`config.mk`:
```
export PLATFORM = ihp-sg13g2
export DESIGN_NAME = uart_tx_arbiter
export DESIGN_NICKNAME = d
export VERILOG_FILES = /design/src/rtl/uart_tx_arbiter.sv
export SDC_FILE = /design/constraint.sdc
export NUM_CORES = 1
export LEC_CHECK = 0
export BUFFER_PORTS_ARGS = -buffer_cell sg13g2_buf_4
export CAP_MARGIN = 10
export CORE_ASPECT_RATIO = 1.1
export CORE_MARGIN = 24
export CORE_UTILIZATION = 25
export CTS_CLUSTER_SIZE = 8
export DETAILED_ROUTE_END_ITERATION = 7
export GPL_TIMING_DRIVEN = 0
export PLACE_DENSITY = 0.53
export RECOVER_POWER = 25
export SLEW_MARGIN = 10
export SYNTH_ARGS = -nofsm -noshare
export SYNTH_HDL_FRONTEND = slang
export SYNTH_SLANG_ARGS = --single-unit
```
`constraint.sdc`:
```
create_clock -name clk -period 3.8 [get_ports clk]
set_clock_uncertainty 0.2 [all_clocks]
set_input_delay 0.38 -clock clk [delete_from_list [all_inputs] [get_ports clk]]
set_output_delay 0.38 -clock clk [all_outputs]
set_load 0.05 [all_outputs]
```
`src/rtl/uart_tx_arbiter.sv`:
```
// Round-robin, message-granular arbiter sharing one uart_tx between NUM_REQ sources.
// A grant is held until the owner's last byte; a one-cycle HOLD follows every byte.
module uart_tx_arbiter #(
  parameter int NUM_REQ   = 3,
  parameter int NUM_BITS  = 8,
  parameter int MAX_BYTES = 32
) (
  input  logic                         clk,
  input  logic                         reset,
  input  logic [NUM_REQ-1:0]           req,
  input  logic [NUM_REQ*NUM_BITS-1:0]  req_byte,
  input  logic [NUM_REQ-1:0]           req_valid,
  input  logic [NUM_REQ-1:0]           req_last,
  output logic [NUM_REQ-1:0]           req_ready,
  output logic [NUM_REQ-1:0]           grant,
  output logic [NUM_BITS-1:0]          tx_byte,
  output logic                         tx_valid,
  input  logic                         tx_ready,
  output logic                         busy,
  output logic                         overrun,
  output logic                         abort
);

  localparam int IW = $clog2(NUM_REQ);
  localparam int CW = $clog2(MAX_BYTES + 1);

  typedef enum logic [1:0] {S_IDLE, S_SEND, S_HOLD} state_t;

  state_t             r_state;
  logic [NUM_REQ-1:0] r_grant;
  logic [IW-1:0]      r_gidx;
  logic [IW-1:0]      r_last_ptr;
  logic [CW-1:0]      r_count;
  logic               r_overrun;
  logic               r_abort;

  logic [IW-1:0]      w_win;
  logic [IW-1:0]      w_cand;
  logic               w_found;
  logic               w_own_req;
  logic               w_xfer;
  logic               w_release;
  logic               w_set_over;
  logic               w_set_abort;

  // Scan upward from last_ptr+1 with wrap; the first set request wins.
  always_comb begin
    w_found = 1'b0;
    w_win   = '0;
    w_cand  = '0;
    for (int k = 1; k <= NUM_REQ; k++) begin
      w_cand = IW'((int'(r_last_ptr) + k) % NUM_REQ);
      if (!w_found && req[w_cand]) begin
        w_found = 1'b1;
        w_win   = w_cand;
      end
    end
  end

  assign w_own_req = req[r_gidx];
  assign tx_valid  = (r_state == S_SEND) & req_valid[r_gidx] & w_own_req;
  assign tx_byte   = (r_state == S_SEND) ? req_byte[int'(r_gidx)*NUM_BITS +: NUM_BITS] : '0;
  assign w_xfer    = tx_valid & tx_ready;
  assign req_ready = w_xfer ? r_grant : '0;
  assign grant     = r_grant;
  assign busy      = (r_state != S_IDLE);
  assign overrun   = r_overrun;
  assign abort     = r_abort;

  always_comb begin
    w_release   = 1'b0;
    w_set_over  = 1'b0;
    w_set_abort = 1'b0;
    if (r_state == S_SEND) begin
      if (!w_own_req) begin
        w_release   = 1'b1;
        w_set_abort = 1'b1;
      end else if (w_xfer) begin
        if (req_last[r_gidx]) begin
          w_release = 1'b1;
        end else if ((r_count + CW'(1)) == CW'(MAX_BYTES)) begin
          w_release  = 1'b1;
          w_set_over = 1'b1;
        end
      end
    end else if (r_state == S_HOLD && !w_own_req) begin
      w_release = 1'b1;
    end
  end

  always_ff @(posedge clk or posedge reset) begin
    if (reset) begin
      r_state    <= S_IDLE;
      r_grant    <= '0;
      r_gidx     <= '0;
      r_last_ptr <= IW'(NUM_REQ - 1);
      r_count    <= '0;
      r_overrun  <= 1'b0;
      r_abort    <= 1'b0;
    end else begin
      r_overrun <= w_set_over;
      r_abort   <= w_set_abort;
      if (r_state == S_SEND && w_xfer) r_count <= r_count + CW'(1);
      if (w_release) begin
        r_grant    <= '0;
        r_last_ptr <= r_gidx;
        r_state    <= S_IDLE;
      end else begin
        case (r_state)
          S_IDLE: begin
            if (w_found) begin
              r_grant <= {{(NUM_REQ-1){1'b0}}, 1'b1} << w_win;
              r_gidx  <= w_win;
              r_count <= '0;
              r_state <= S_SEND;
            end
          end
          S_SEND:  if (w_xfer) r_state <= S_HOLD;
          S_HOLD:  r_state <= S_SEND;
          default: r_state <= S_IDLE;
        endcase
      end
    end
  end

endmodule

```
`ihp-sg13g2_excerpts/config.mk`:
```
# Excerpt of ihp-sg13g2/config.mk
# The design's config.mk overrides what is set with ?=.
export DONT_USE_CELLS += \
sg13g2_lgcp_1 \
sg13g2_sighold \
sg13g2_slgcp_1 \
sg13g2_dfrbp_2
export CORE_MARGIN ?= 17.5
export PLACE_DENSITY ?= 0.65
export MIN_ROUTING_LAYER    ?= Metal2
export MAX_ROUTING_LAYER    ?= Metal5
```
`ihp-sg13g2_excerpts/tech.lef`:
```
# Excerpt of ihp-sg13g2/lef/sg13g2_tech.lef
LAYER Metal1
  TYPE ROUTING ;
  DIRECTION HORIZONTAL ;
  PITCH 0.42 ;
  WIDTH 0.16 ;
END Metal1
LAYER Metal2
  TYPE ROUTING ;
  DIRECTION VERTICAL ;
  PITCH 0.48 ;
  WIDTH 0.20 ;
END Metal2
LAYER Metal3
  TYPE ROUTING ;
  DIRECTION HORIZONTAL ;
  PITCH 0.42 ;
  WIDTH 0.20 ;
END Metal3
LAYER Metal4
  TYPE ROUTING ;
  DIRECTION VERTICAL ;
  PITCH 0.48 ;
  WIDTH 0.20 ;
END Metal4
LAYER Metal5
  TYPE ROUTING ;
  DIRECTION HORIZONTAL ;
  PITCH 0.42 ;
  WIDTH 0.20 ;
END Metal5
# Excerpt of ihp-sg13g2/lef/sg13g2_stdcell.lef
SITE CoreSite
  CLASS CORE ;
  SIZE 0.48 BY 3.78 ;
END CoreSite
```
`ihp-sg13g2_excerpts/setRC.tcl`:
```
# Excerpt of ihp-sg13g2/setRC.tcl
# kohm/um and pF/um, for estimates until the routed wires are extracted.
set_layer_rc -layer Metal2 -resistance 2.53519E-03 -capacitance 1.69121E-04
set_layer_rc -layer Metal3 -resistance 1.54329E-03 -capacitance 1.82832E-04
set_layer_rc -layer Metal4 -resistance 6.31424E-04 -capacitance 1.66454E-04
set_layer_rc -layer Metal5 -resistance 6.84051E-04 -capacitance 8.57431E-05
set_wire_rc -signal -resistance 2.07259E-03 -capacitance 1.73072E-04
set_wire_rc -clock -resistance 2.48603E-03 -capacitance 1.44812E-04
```
`ihp-sg13g2_excerpts/cells.lib`:
```
/* Excerpt of the cell library that the flow read, with its values unchanged. Cells: for some kinds
   of gate, the type with the most total area after synthesis of run 1. It also covers part of the
   worst setup path after layout of run 1. Some of that path's arcs have their delay table, in full.
   The other tables are samples, cut to their first index points. Everything else is left out. */
/* ihp-sg13g2/lib/sg13g2_stdcell_typ_1p20V_25C.lib */
library (sg13g2_stdcell_typ_1p20V_25C) {
  delay_model : table_lookup;
  capacitive_load_unit (1,pf);
  leakage_power_unit : "1pW";
  time_unit : "1ns";
  voltage_unit : "1V";
  input_threshold_pct_fall : 50;
  input_threshold_pct_rise : 50;
  nom_temperature : 25;
  nom_voltage : 1.2;
  output_threshold_pct_fall : 50;
  output_threshold_pct_rise : 50;
  slew_lower_threshold_pct_fall : 20;
  slew_lower_threshold_pct_rise : 20;
  slew_upper_threshold_pct_fall : 80;
  slew_upper_threshold_pct_rise : 80;
  operating_conditions (sg13g2_stdcell_typ_1p20V_25C) {
    process : 1;
    temperature : 25;
    voltage : 1.2;
  }
  lu_table_template (TIMING_DELAY_7x7ds1) {
    variable_1 : input_net_transition;
    variable_2 : total_output_net_capacitance;
  }
  power_lut_template (passive_POWER_7x1ds1) {
    variable_1 : input_transition_time;
  }
  cell (sg13g2_a21oi_1) {
    area : 9.072;
    cell_leakage_power : 114.477;
    pin (Y) {
      direction : "output";
      function : "!((A1*A2)+B1)";
    }
    pin (A1) {
      direction : "input";
      capacitance : 0.00301392;
    }
    pin (A2) {
      direction : "input";
      capacitance : 0.00304949;
    }
    pin (B1) {
      direction : "input";
      capacitance : 0.00287829;
    }
  }
  cell (sg13g2_and4_1) {
    area : 14.5152;
    pin (X) {
      direction : "output";
      function : "(A*B*C*D)";
      timing () {
        related_pin : "D";
        timing_sense : positive_unate;
        timing_type : combinational;
        cell_rise (TIMING_DELAY_7x7ds1) {
          index_1 ("0.0186, 0.0966, 0.174, 0.3294, 0.6408, 1.263, 2.5074");
          index_2 ("0.001, 0.0234, 0.039, 0.0648, 0.108, 0.18, 0.3");
          values ( \
            "0.139669, 0.222515, 0.268042, 0.340424, 0.460277, 0.659686, 0.992166", \
            "0.167619, 0.250848, 0.296248, 0.368772, 0.488779, 0.688332, 1.02136", \
            "0.188147, 0.272422, 0.317811, 0.390374, 0.51056, 0.710065, 1.04319", \
            "0.219707, 0.306693, 0.352879, 0.425586, 0.545731, 0.74549, 1.07782", \
            "0.266848, 0.358678, 0.406037, 0.478739, 0.599117, 0.799065, 1.13135", \
            "0.328531, 0.433812, 0.482444, 0.556144, 0.67682, 0.876498, 1.209", \
            "0.406744, 0.535035, 0.590055, 0.667628, 0.790693, 0.991839, 1.32368" \
          );
        }
      }
    }
    pin (A) {
      direction : "input";
      capacitance : 0.00236977;
    }
    pin (B) {
      direction : "input";
      capacitance : 0.00249579;
    }
    pin (C) {
      direction : "input";
      capacitance : 0.00249119;
    }
    pin (D) {
      direction : "input";
      capacitance : 0.00249915;
    }
  }
  cell (sg13g2_buf_1) {
    area : 7.2576;
    pin (X) {
      direction : "output";
      function : "A";
      timing () {
        related_pin : "A";
        timing_sense : positive_unate;
        timing_type : combinational;
        cell_rise (TIMING_DELAY_7x7ds1) {
          index_1 ("0.0186, 0.0966, 0.174, 0.3294, 0.6408, 1.263, 2.5074");
          index_2 ("0.001, 0.0234, 0.039, 0.0648, 0.108, 0.18, 0.3");
          values ( \
            "0.0497009, 0.115315, 0.158891, 0.230819, 0.350969, 0.551218, 0.884669", \
            "0.0829743, 0.149228, 0.192875, 0.26469, 0.385024, 0.585176, 0.91895", \
            "0.103788, 0.170779, 0.214343, 0.286279, 0.406452, 0.606907, 0.940268", \
            "0.132908, 0.202704, 0.246186, 0.317797, 0.437829, 0.63809, 0.971759", \
            "0.172056, 0.249008, 0.292117, 0.363637, 0.483223, 0.683356, 1.01661", \
            "0.224761, 0.315172, 0.358203, 0.429152, 0.5489, 0.747993, 1.08054", \
            "0.295565, 0.406667, 0.45348, 0.525325, 0.64542, 0.845755, 1.1786" \
          );
        }
      }
    }
    pin (A) {
      direction : "input";
      capacitance : 0.00226339;
    }
  }
  cell (sg13g2_dfrbpq_1) {
    area : 48.9888;
    cell_leakage_power : 510.516;
    pin (Q) {
      direction : "output";
      function : "IQ";
    }
    pin (CLK) {
      direction : "input";
      capacitance : 0.00276968;
      internal_power () {
        rise_power (passive_POWER_7x1ds1) {
          index_1 ("0.0186, 0.0966");
          values ( \
            "0.0110468, 0.0106605" \
          );
        }
      }
    }
    pin (D) {
      direction : "input";
      capacitance : 0.00141962;
    }
    pin (RESET_B) {
      direction : "input";
      capacitance : 0.00508666;
    }
    ff (IQ,IQN) {
      clear : "RESET_B'";
      clocked_on : "CLK";
      next_state : "D";
    }
  }
  cell (sg13g2_mux2_1) {
    area : 18.144;
    cell_leakage_power : 246.339;
    pin (X) {
      direction : "output";
      function : "(!S*A0)+(S*A1)";
      timing () {
        related_pin : "A0";
        timing_sense : positive_unate;
        timing_type : combinational;
        cell_rise (TIMING_DELAY_7x7ds1) {
          index_1 ("0.0186, 0.0966, 0.174, 0.3294, 0.6408, 1.263, 2.5074");
          index_2 ("0.001, 0.0234, 0.039, 0.0648, 0.108, 0.18, 0.3");
          values ( \
            "0.0777625, 0.147273, 0.190965, 0.26268, 0.382368, 0.581847, 0.913768", \
            "0.112718, 0.182556, 0.226343, 0.298075, 0.417865, 0.617136, 0.948978", \
            "0.136505, 0.207222, 0.25115, 0.32316, 0.442973, 0.642231, 0.974335", \
            "0.170835, 0.242963, 0.286643, 0.35909, 0.479003, 0.678387, 1.01013", \
            "0.218396, 0.296652, 0.339802, 0.411553, 0.53116, 0.730301, 1.06282", \
            "0.278558, 0.370748, 0.41202, 0.483438, 0.602774, 0.802315, 1.13396", \
            "0.350312, 0.463567, 0.511556, 0.583101, 0.703297, 0.902573, 1.23461" \
          );
        }
      }
    }
    pin (A0) {
      direction : "input";
      capacitance : 0.00278055;
    }
    pin (A1) {
      direction : "input";
      capacitance : 0.00288461;
    }
    pin (S) {
      direction : "input";
      capacitance : 0.00505031;
    }
  }
  cell (sg13g2_nand2_1) {
    area : 7.2576;
    cell_leakage_power : 81.2456;
    pin (Y) {
      direction : "output";
      function : "!(A*B)";
    }
    pin (A) {
      direction : "input";
      capacitance : 0.00288593;
    }
    pin (B) {
      direction : "input";
      capacitance : 0.00297812;
    }
  }
  cell (sg13g2_nor2_1) {
    area : 7.2576;
    cell_leakage_power : 82.9235;
    pin (Y) {
      direction : "output";
      function : "!(A+B)";
    }
    pin (A) {
      direction : "input";
      capacitance : 0.00304068;
    }
    pin (B) {
      direction : "input";
      capacitance : 0.00291906;
    }
  }
}
```
## Cells and area after synthesis of run 1, for the excerpt's cell types

Cells by type:

| cell type | number | total area (sq um) |
|---|---|---|
| dfrbpq_1 | 17 | 832.8 |
| mux2_1 | 14 | 254.0 |
| nor2_1 | 23 | 166.9 |
| a21oi_1 | 12 | 108.9 |
| nand2_1 | 9 | 65.3 |
| and4_1 | 2 | 29.0 |
| buf_1 | 3 | 21.8 |
| other types (21) | 68 | 747.2 |
| all cells | 148 | 2225.9 |

## Worst setup path after layout of run 1, arc by arc

With extracted wires. A load is pins plus wire; the timer also models wire resistance, so a delay can differ from the table's value at that load.

- Path kind: register to output
- Clock arrival at the launching flip-flop: 0.1889 ns

Arc by arc:

| cell type | timing arc | edge in and out | input wire delay (ns) | slew at the input (ns) | output load (pF) | cell delay (ns) |
|---|---|---|---|---|---|---|
| dfrbpq_1 | CLK to Q | rise to rise | 0.0000 | 0.0409 | 0.0183 | 0.2174 |
| buf_16 | A to X | rise to rise | 0.0001 | 0.0818 | 0.0093 | 0.0881 |
| buf_1 | A to X | rise to rise | 0.0001 | 0.0195 | 0.0458 | 0.1778 |
| mux2_1 | S to X | rise to rise | 0.0004 | 0.1912 | 0.0047 | 0.1523 |
| mux2_1 | A0 to X | rise to rise | 0.0000 | 0.0371 | 0.0227 | 0.1534 |
| and4_1 | D to X | rise to rise | 0.0002 | 0.1042 | 0.0100 | 0.2030 |
| buf_8 | A to X | rise to rise | 0.0001 | 0.0644 | 0.0129 | 0.0828 |
| buf_1 | A to X | rise to rise | 0.0001 | 0.0221 | 0.0376 | 0.1562 |
| and2_1 | B to X | rise to rise | 0.0008 | 0.1586 | 0.0050 | 0.1313 |
| buf_4 | A to X | rise to rise | 0.0000 | 0.0363 | 0.0531 | 0.1225 |

- Data arrival time: 1.6764 ns
- Data required time: 3.2200 ns
- Setup slack: 1.5436 ns

==> summary.txt, run 1 <==
final WL = 6020 µm
Fillers = 575
post-synthesis cell area = 0.00223 mm²
Vias per Instance = 5.69
Slew headroom = 0.871
status = finished clean
hold_buf cts = 0
critical-path cell list = buf_16 > buf_1 > mux2_1 > mux2_1 > and4_1 > buf_8 > buf_1 > and2_1 > buf_4
H-tree levels = 2
most common library cell in the layout ignoring fill and taps = buf_4
maximum VDD drop = 1640 µV
share of cells above drive strength 1 = 0.288
DP HPWL = 5080 µm
Finished Layout Cells = 219
pre-CTS setup slack = 1.73 ns
# diodes = 0
hold crit path type = flip-flop to flip-flop
Layout Utilization = 0.372
number of global-route vias before repair = 1383
Synth Register Bits = 17
vias = 1246
slew of the pin with the lowest slew margin = 0.323 ns
pins over their fanout limit = 0
Final Wtd Congestion = 0.467
Starting Density = 0.262
Pwr Density = 314 mW/mm²
post-cts resize count = 0
largest net degree at the start of global routing = 9
worst-skew pair later-pin latency = 0.19 ns
starting DRC count in detailed routing = 32
final-report setup violation count = 0
wire length per cell = 27.5 µm
grt peak-use layer = Metal2
crit path launch type = flip-flop
initial antenna violation count = 0
worst setup margin = 1.54 ns
Multi-input gate area = 0.00123 mm²
tap cell count = 0
final hold vios = 0
Synth cell types = 28
GRT Total Usage = 0.0425
Pwr Total = 990 µW
TritonCTS Sinks = 17
Die X = 138 µm
# IOs = 54
root buffer cell = buf_4
clock-pin transition on the worst setup and hold timing paths = 0.04 ns
P_leak = 350 nW
DIE AREA = 0.0203 mm²
CP Class = flip-flop to output port
CP Max Fanout = 8
slowest CP cell = dfrbpq_1
setup TNS = 0 ns
fmax = 443 MHz
drc violations = 0
Metal4 Track Usage GR = 0
most frequent cells in the layout = 57 x buf_4, 23 x nor2_1, 17 x dfrbpq_1, 14 x mux2_1, 13 x buf_1
Crit path required time = 3.22 ns
Post-Place Cells = 211
CP Capture Type = output port
DRT Pass-1 Iters = 4
synthesized area per cell = 15.0 µm²
sequential element share of the synthesized area = 0.374
total CTS buffers = 5
global-route Metal3 utilization = 0.0580
CP top delay family = buffers and inverters
Synthesis Warnings = 1
Net Count, Synth = 184
Die Ht = 147 µm
Port Buffers = 53
clock buffer depth = 2
Register Area = 833 µm²
fin. max-slew vios = 0
core footprint = 0.00848 mm²
minimum clock period = 2.26 ns
# Max-Cap Violations = 0
Area Overhead vs Synth = 41.8%
CTS tree = done
NumNets Final = 254
RSZ-0062 raised after global routing = no
crit path buf inv count = 5
final period utilization = 0.594
Post-Syn Instances = 148
Worst EP arrival = 1.68 ns
first-pass GRT wire length = 9400 µm
Synth Flop Type = dfrbpq_1
setup repair bufs after CTS = 0
slowest stage delay, CP = 0.22 ns
GRT overflow = 0
remaining antenna violation count = 0
grt Metal2 use = 0.120
Rows = 25
## worst reg2reg max path: stages (launching register included)
cell and delay [ns]:
dfrbpq_1 0.22, buf_16 0.09, buf_1 0.18, mux2_1 0.15, mux2_1 0.15, and4_1 0.20
buf_8 0.08, buf_1 0.16, nand4_1 0.15, a21oi_1 0.09
## per-layer routing
layer,wire length (µm),up-vias,share of wire
Metal1,-,678,-
Metal2,3860,562,0.64
Metal3,2110,6,0.35
Metal4,49,0,0.0081
Metal5,0,-,0
## kinds of logic after synthesis
group	synth area share
flops	0.374
xor+xnor	0.00652
compound gates	0.144
mux	0.123
buf+inv	0.0725
simple gates	0.280
## stage by stage
stage	area (µm²)	hold WS, ns
after floorplan	2230	0.0807
after detailed placement	3070	0.0982
after global placement	3000	0.0937
after global routing	3160	0.140
after CTS	3160	0.109
final	3160	0.106
## final timing paths
path | startpoint | endpoint | slack, ns | cells past startpoint
max in group asynchronous | reset | r_state[1] | 2.72 | 3
setup reg to reg | r_gidx[0] | r_count[5] | 2.00 | 9
setup / recovery | r_gidx[0] | req_ready[0] | 1.54 | 9
hold / removal | r_count[5] | r_count[5] | 0.11 | 2
hold reg to reg | r_count[5] | r_count[5] | 0.11 | 2
min in group asynchronous | reset | r_count[3] | 0.37 | 2
## cells in the mapped netlist, types with 3 or more instances
cell	number	area [µm²]
a21o_1	3	38.1
a21oi_1	12	109
a22oi_1	10	108
and2_1	4	36.3
buf_1	3	21.8
dfrbpq_1	17	833
inv_1	7	38.1
mux2_1	14	254
nand2_1	9	65.3
nand2b_1	6	54.4
nand3_1	6	54.4
nand4_1	3	32.7
nor2_1	23	167
nor2b_1	5	45.4
nor3_1	3	27.2
o21ai_1	4	36.3
or3_1	3	38.1
## registers in the layout, summed over array words and instances, names as in the netlist
signal and flops:
grant 3, r_last_ptr 2, r_gidx 2, overrun 1
abort 1, r_count 6, r_state 2
## cell type report
cell class	count	share of cell area
buffer	7	0.0391
clock inverter	3	0.00517
clock buffer	5	0.0230
multi-input combinational	117	0.390
inverter	7	0.0121
sequential	17	0.264
timing repair buffer	63	0.267
## power breakdown
part           internal (mW)  total [mW]  switching (mW)
Clock                 0.0506      0.0950          0.0441
Combinational          0.245       0.555           0.310
Sequential             0.312       0.340          0.0287
Total                  0.607       0.990           0.383
Note: power is estimated with default switching activity, not from simulation.
==> inputs of run 2 (changes only) <==
- clock period: 3.8 -> 2.1 ns (I/O delays scaled with it)
==> run 2 against run 1 <==
Net effect:
- wire length is 0.13% lower
- sequential share of layout area is essentially flat
- sequential power increased by 81%
- register-to-register slack got worse by 1.6 ns
- setup slack got worse by 1.4 ns
- critical endpoint unchanged
==> summary.txt, run 2 (synthesis gave the netlist of run 1 again) <==
hold_buf cts = 0 (unchanged)
remaining antenna violation count = 0 (unchanged)
DRT Pass-1 Iters = 4 (unchanged)
H-tree levels = 2 (unchanged)
Slew headroom = 0.871 (about the same)
number of global-route vias before repair = 1382 (-0.072%)
smallest hold slack = 0.0586 ns (-0.0471 ns)
final period utilization = 0.929
grt Metal2 use = 0.120 (-0.000228)
Metal4 Track Usage GR = 0 (unchanged)
GRT Total Usage = 0.0425 (-0.0000492)
largest net degree at the start of global routing = 9 (unchanged)
Pwr Density = 568 mW/mm² (+81%)
initial antenna violation count = 0 (unchanged)
Die X = 138 µm (unchanged)
Rows = 25 (unchanged)
Metal3 wire length = 2090 µm (-0.99%)
CTS tree = done
share of cells above drive strength 1 = 0.297 (+0.00913)
core footprint = 0.00848 mm² (unchanged)
pre-CTS setup slack = 0.203 ns (-1.53 ns)
worst setup margin = 0.150 ns (-1.39 ns)
hold crit path type = input pin to flip-flop
NumNets Final = 254 (unchanged)
clock buffer depth = 2 (unchanged)
critical-path cell list = buf_16 > buf_2 > mux2_1 > mux2_1 > and4_1 > buf_8 > buf_2 > and2_1 > buf_4
Most flops, register = r_count
root buffer cell = buf_4
Metal2 Routed Length = 3880 µm (+0.49%)
RSZ-0062 raised after global routing = no
# Max-Cap Violations = 0 (unchanged)
slew of the pin with the lowest slew margin = 0.324 ns (+0.00102 ns)
most frequent cells in the layout = 57 x buf_4, 23 x nor2_1, 17 x dfrbpq_1, 14 x mux2_1, 12 x a21oi_1
final-report setup violation count = 0 (unchanged)
starting DRC count in detailed routing = 30 (-6.3%)
P_leak = 350 nW (about the same)
drc violations = 0 (unchanged)
CP Max Fanout = 8 (unchanged)
setup repair bufs after CTS = 0 (unchanged)
Pwr Total = 1.79 mW (+81%)
Final Wtd Congestion = 0.467 (unchanged)
Post-Place Cells = 211 (unchanged)
maximum VDD drop = 2780 µV (+70%)
pins over their fanout limit = 0 (unchanged)
status = finished clean
minimum clock period = 1.95 ns
TritonCTS Sinks = 17 (unchanged)
Port Buffers = 53 (unchanged)
Finished Layout Cells = 219 (unchanged)
Worst EP arrival = 1.54 ns (-0.14 ns)
Vias per Instance = 5.67 (-0.40%)
crit path launch type = flip-flop
GRT overflow = 0 (unchanged)
Starting Density = 0.262 (unchanged)
total CTS buffers = 5 (unchanged)
slowest CP cell = dfrbpq_1
first-pass GRT wire length = 9390 µm (about the same)
CP top delay family = buffers and inverters
Fillers = 575 (unchanged)
final WL = 6010 µm (-0.13%)
clock-pin transition on the worst setup and hold timing paths = 0.04 ns (about the same)
worst-skew pair later-pin latency = 0.19 ns (about the same)
fin. max-slew vios = 0 (unchanged)
DIE AREA = 0.0203 mm² (unchanged)
grt peak-use layer = Metal2
# IOs = 54 (unchanged)
max FFs per register = 6 (unchanged)
tap cell count = 0 (unchanged)
setup TNS = 0 ns (unchanged)
DP HPWL = 5080 µm (unchanged)
crit path buf inv count = 5 (unchanged)
global-route Metal3 utilization = 0.0580 (unchanged)
slowest stage delay, CP = 0.21 ns (about the same)
fmax = 513 MHz
CP Capture Type = output port
Area Overhead vs Synth = 42.0%
Die Ht = 147 µm (unchanged)
final hold vios = 0 (unchanged)
vias = 1241 (-0.40%)
CP Class = flip-flop to output port
Crit path required time = 1.69 ns (-1.53 ns)
Metal4 WL = 42 µm (-14%)
most common library cell in the layout ignoring fill and taps = buf_4
# diodes = 0 (unchanged)
wire length per cell = 27.5 µm (-0.13%)
==> run 2: changes by cell type in the layout (fill, tap and decap cells not counted) <==
cell,previous run,this run
buf_2,1,3
buf_1,13,11
==> run 2: layer usage <==
layer,vias up,share of wire
Metal4,0,0.0070
Metal1,677,-
Metal3,4,0.35
Metal5,-,0
Metal2,560,0.64
==> run 2: what timing repair did <==
item | CTS | global route
endpoints found under the setup margin | 2 | 2
resized for setup | 1 | 1
hold endpoints to repair | 0 | 0
==> run 2: worst register-to-register path, stage delays in order (launching register included) <==
cell and delay, ns:
dfrbpq_1 0.21, buf_16 0.09, buf_2 0.12, mux2_1 0.16, mux2_2 0.11, buf_8 0.07, buf_1 0.15, nand4_1 0.13
buf_2 0.13, or3_1 0.14, a21oi_1 0.07
==> run 2: final timing paths <==
path | from | endpoint | slack [ns] | cells after the start
setup reg to reg | r_gidx[0] | r_count[3] | 0.40 | 10
hold reg to reg | r_count[5] | r_count[5] | 0.11 | 2
min in group asynchronous | reset | r_count[3] | 0.20 | 2
max in group asynchronous | reset | r_state[1] | 1.20 | 3
setup / recovery | r_gidx[0] | req_ready[0] | 0.15 | 9
hold / removal | req_last[2] | overrun | 0.06 | 4
==> run 2: layout make-up <==
cell class | instances | area [µm²] | area share
Multi-Input combinational cell | 117 | 1230 | 0.390
Timing Repair Buffer | 63 | 846 | 0.268
Sequential cell | 17 | 833 | 0.263
Buffer | 7 | 123 | 0.0390
Clock buffer | 5 | 72.6 | 0.0230
Inverter | 7 | 38.1 | 0.0121
Clock inverter | 3 | 16.3 | 0.00517
==> run 2: stage by stage <==
| stage | util | cell area [µm²] |
|---|---|---|
| detailed placement | 0.362 | 3070 |
| CTS | 0.372 | 3160 |
| global placement | 0.353 | 3000 |
| floorplan | - | 2230 |
| global route | 0.373 | 3160 |
| finish | 0.373 | 3160 |
==> run 2: power breakdown <==
part           internal (mW)  switching, mW
logic                  0.446          0.561
clock network         0.0917         0.0797
registers              0.564         0.0518
total                   1.10          0.693
==> inputs of run 3 (changes only) <==
- BUFFER_PORTS_ARGS: -buffer_cell sg13g2_buf_4 -> not set
- DONT_BUFFER_PORTS: not set -> 1
- PLACE_DENSITY: 0.53 -> 0.46
==> run 3 against run 2 <==
Net effect:
- cell count decreased by 23%
- global-route usage decreased by 0.35 points
- largest cell class unchanged
- clock-buffer cell count unchanged
==> summary.txt, run 3 (synthesis gave the netlist of run 1 again) <==
DIE AREA = 0.0203 mm² (unchanged)
initial antenna violation count = 0 (unchanged)
wire length per cell = 33.9 µm (+23%)
critical-path cell list = buf_16 > buf_2 > mux2_1 > mux2_1 > and4_1 > buf_8 > buf_2 > and2_2
CP Class = flip-flop to output port
final hold vios = 0 (unchanged)
Crit path required time = 1.69 ns (about the same)
core footprint = 0.00848 mm² (unchanged)
DRT Pass-1 Iters = 4 (unchanged)
minimum clock period = 1.94 ns (-0.0130 ns)
Rows = 25 (unchanged)
H-tree levels = 2 (unchanged)
fmax = 516 MHz (+0.67%)
Port Buffers = 0 (-100%)
Most flops, register = r_count
Pwr Density = 671 mW/mm² (+18%)
root buffer cell = buf_4
share of cells above drive strength 1 = 0.0952 (-0.202)
tap cell count = 0 (unchanged)
starting DRC count in detailed routing = 78 (+160%)
CP Max Fanout = 8 (unchanged)
DP HPWL = 4700 µm (-7.6%)
Switching Share = 0.411 (+0.0249)
Post-Place Cells = 158 (-25%)
hold crit path type = input pin to flip-flop
critical hold path startpoint = req_last[2]
GRT overflow = 0 (unchanged)
slowest CP cell = dfrbpq_1
R2R setup slack = 0.38 ns (-0.02 ns)
largest net degree at the start of global routing = 9 (unchanged)
pins over their fanout limit = 0 (unchanged)
R2R depth = 10 (unchanged)
Worst EP arrival = 1.53 ns (about the same)
NumNets Final = 203 (-20%)
Vias per Instance = 6.73 (+19%)
CTS tree = done
FF-to-FF Start = r_gidx[0]
setup TNS = 0 ns (unchanged)
first-pass GRT wire length = 8420 µm (-10%)
reg2reg end = r_count[3]
most frequent cells in the layout = 23 x nor2_1, 17 x dfrbpq_1, 14 x mux2_1, 12 x a21oi_1, 11 x buf_1
remaining antenna violation count = 0 (unchanged)
Die X = 138 µm (unchanged)
worst-skew pair later-pin latency = 0.19 ns (about the same)
vias = 1130 (-8.9%)
crit path launch type = flip-flop
Gate power share = 0.478 (-0.083)
Finished Layout Cells = 168 (-23%)
RSZ-0062 raised after global routing = no
total CTS buffers = 5 (unchanged)
fin. max-slew vios = 0 (unchanged)
Metal4 WL = 111 µm (+160%)
GRT Total Usage = 0.0389 (-0.00354)
Starting Density = 0.262 (unchanged)
Clk network pwr share = 0.109 (+0.013)
clock buffer depth = 2 (unchanged)
P_leak = 385 nW (+10%)
Hold EP = overrun
Worst Hold Depth = 3 (-1)
# Max-Cap Violations = 0 (unchanged)
final-report setup violation count = 0 (unchanged)
TritonCTS Sinks = 17 (unchanged)
Sequential Power Share = 0.414 (+0.071)
max FFs per register = 6 (unchanged)
Psw = 670 µW (-3.3%)
most common library cell in the layout ignoring fill and taps = nor2_1
final WL = 5700 µm (-5.3%)
number of global-route vias before repair = 1186 (-14%)
CP Capture Type = output port
drc violations = 0 (unchanged)
Metal2 Routed Length = 2770 µm (-29%)
# diodes = 0 (unchanged)
Final Wtd Congestion = 0.602 (+29%)
Area Overhead vs Synth = 9.13%
Pint = 960 µW (-13%)
final period utilization = 0.922 (-0.00621)
slew of the pin with the lowest slew margin = 0.466 ns (+0.143 ns)
Die Ht = 147 µm (unchanged)
# IOs = 54 (unchanged)
Slew headroom = 0.814 (-0.0569)
Fillers = 589 (+2.4%)
clock-pin transition on the worst setup and hold timing paths = 0.04 ns (about the same)
Metal3 wire length = 2820 µm (+35%)
slowest stage delay, CP = 0.21 ns (about the same)
maximum VDD drop = 7360 µV (+160%)
setup repair bufs after CTS = 0 (unchanged)
status = finished clean
==> run 3: cell count changes in the layout (fill, tap and decap cells not counted), sizes merged <==
cell         change
buf             -52
dlygate4sd3      +2
dlygate4sd2      -1
==> run 3: how the worst max path moves through the flow <==
stage	slack [ns]	cells after the start	end	startpoint
2_1_floorplan	0.65	7	req_ready[0]	r_gidx[0]
3_3_place_gp	0.55	5	tx_byte[3]	r_gidx[0]
3_5_place_dp	0.19	8	req_ready[1]	r_gidx[0]
4_1_cts	0.01	8	req_ready[1]	r_gidx[0]
5_1_grt	0.07	8	req_ready[0]	r_gidx[0]
6_report	0.16	8	req_ready[1]	r_gidx[0]
==> run 3: worst max-delay path, delay by kind of cell (launching register included) <==
kind                   cells  cell delay (ns)
multiplexers               2             0.32
buffers and inverters      4             0.40
flip-flops                 1             0.21
AND/OR/NAND/NOR            2             0.41
==> run 3: power groups by stage <==
stage          Clock (mW)  Sequential [mW]  Combinational [mW]
2_1_floorplan           0            0.664               0.631
3_3_place_gp            0            0.688               0.726
3_5_place_dp            0            0.680               0.780
4_1_cts             0.180            0.675               0.784
5_1_grt             0.197            0.684               0.850
6_report            0.177            0.674               0.779
==> run 3: layout make-up <==
type	count	area, µm²	area share
Multi-Input combinational cell	117	1240	0.509
Sequential cell	17	833	0.343
Buffer	7	123	0.0508
Timing Repair Buffer	12	109	0.0448
Clock buffer	5	72.6	0.0299
Inverter	7	38.1	0.0157
Clock inverter	3	16.3	0.00672
==> run 3: what timing repair did <==
action,CTS,global route
resized for setup,3,2
setup endpoints to repair,3,3
endpoints found under the hold margin,3,0
hold buffers,2,0
==> run 3: per-layer routing <==
layer	share of wire	track usage
Metal4	0.019	0.000228
Metal5	0	0
Metal2	0.49	0.0923
Metal3	0.49	0.0662
==> run 3: stage by stage <==
| step | setup WS, ns | area, µm² | utilization | power, mW | hold WS (ns) |
|---|---|---|---|---|---|
| floorplan | 0.647 | 2230 | - | 1.30 | 0.0807 |
| global placement | 0.549 | 2230 | 0.262 | 1.41 | 0.0925 |
| detailed placement | 0.186 | 2300 | 0.271 | 1.46 | 0.103 |
| CTS | 0.0104 | 2430 | 0.286 | 1.64 | 0.0101 |
| global route | 0.0725 | 2430 | 0.286 | 1.73 | 0.0109 |
| finish | 0.163 | 2430 | 0.286 | 1.63 | 0.000242 |
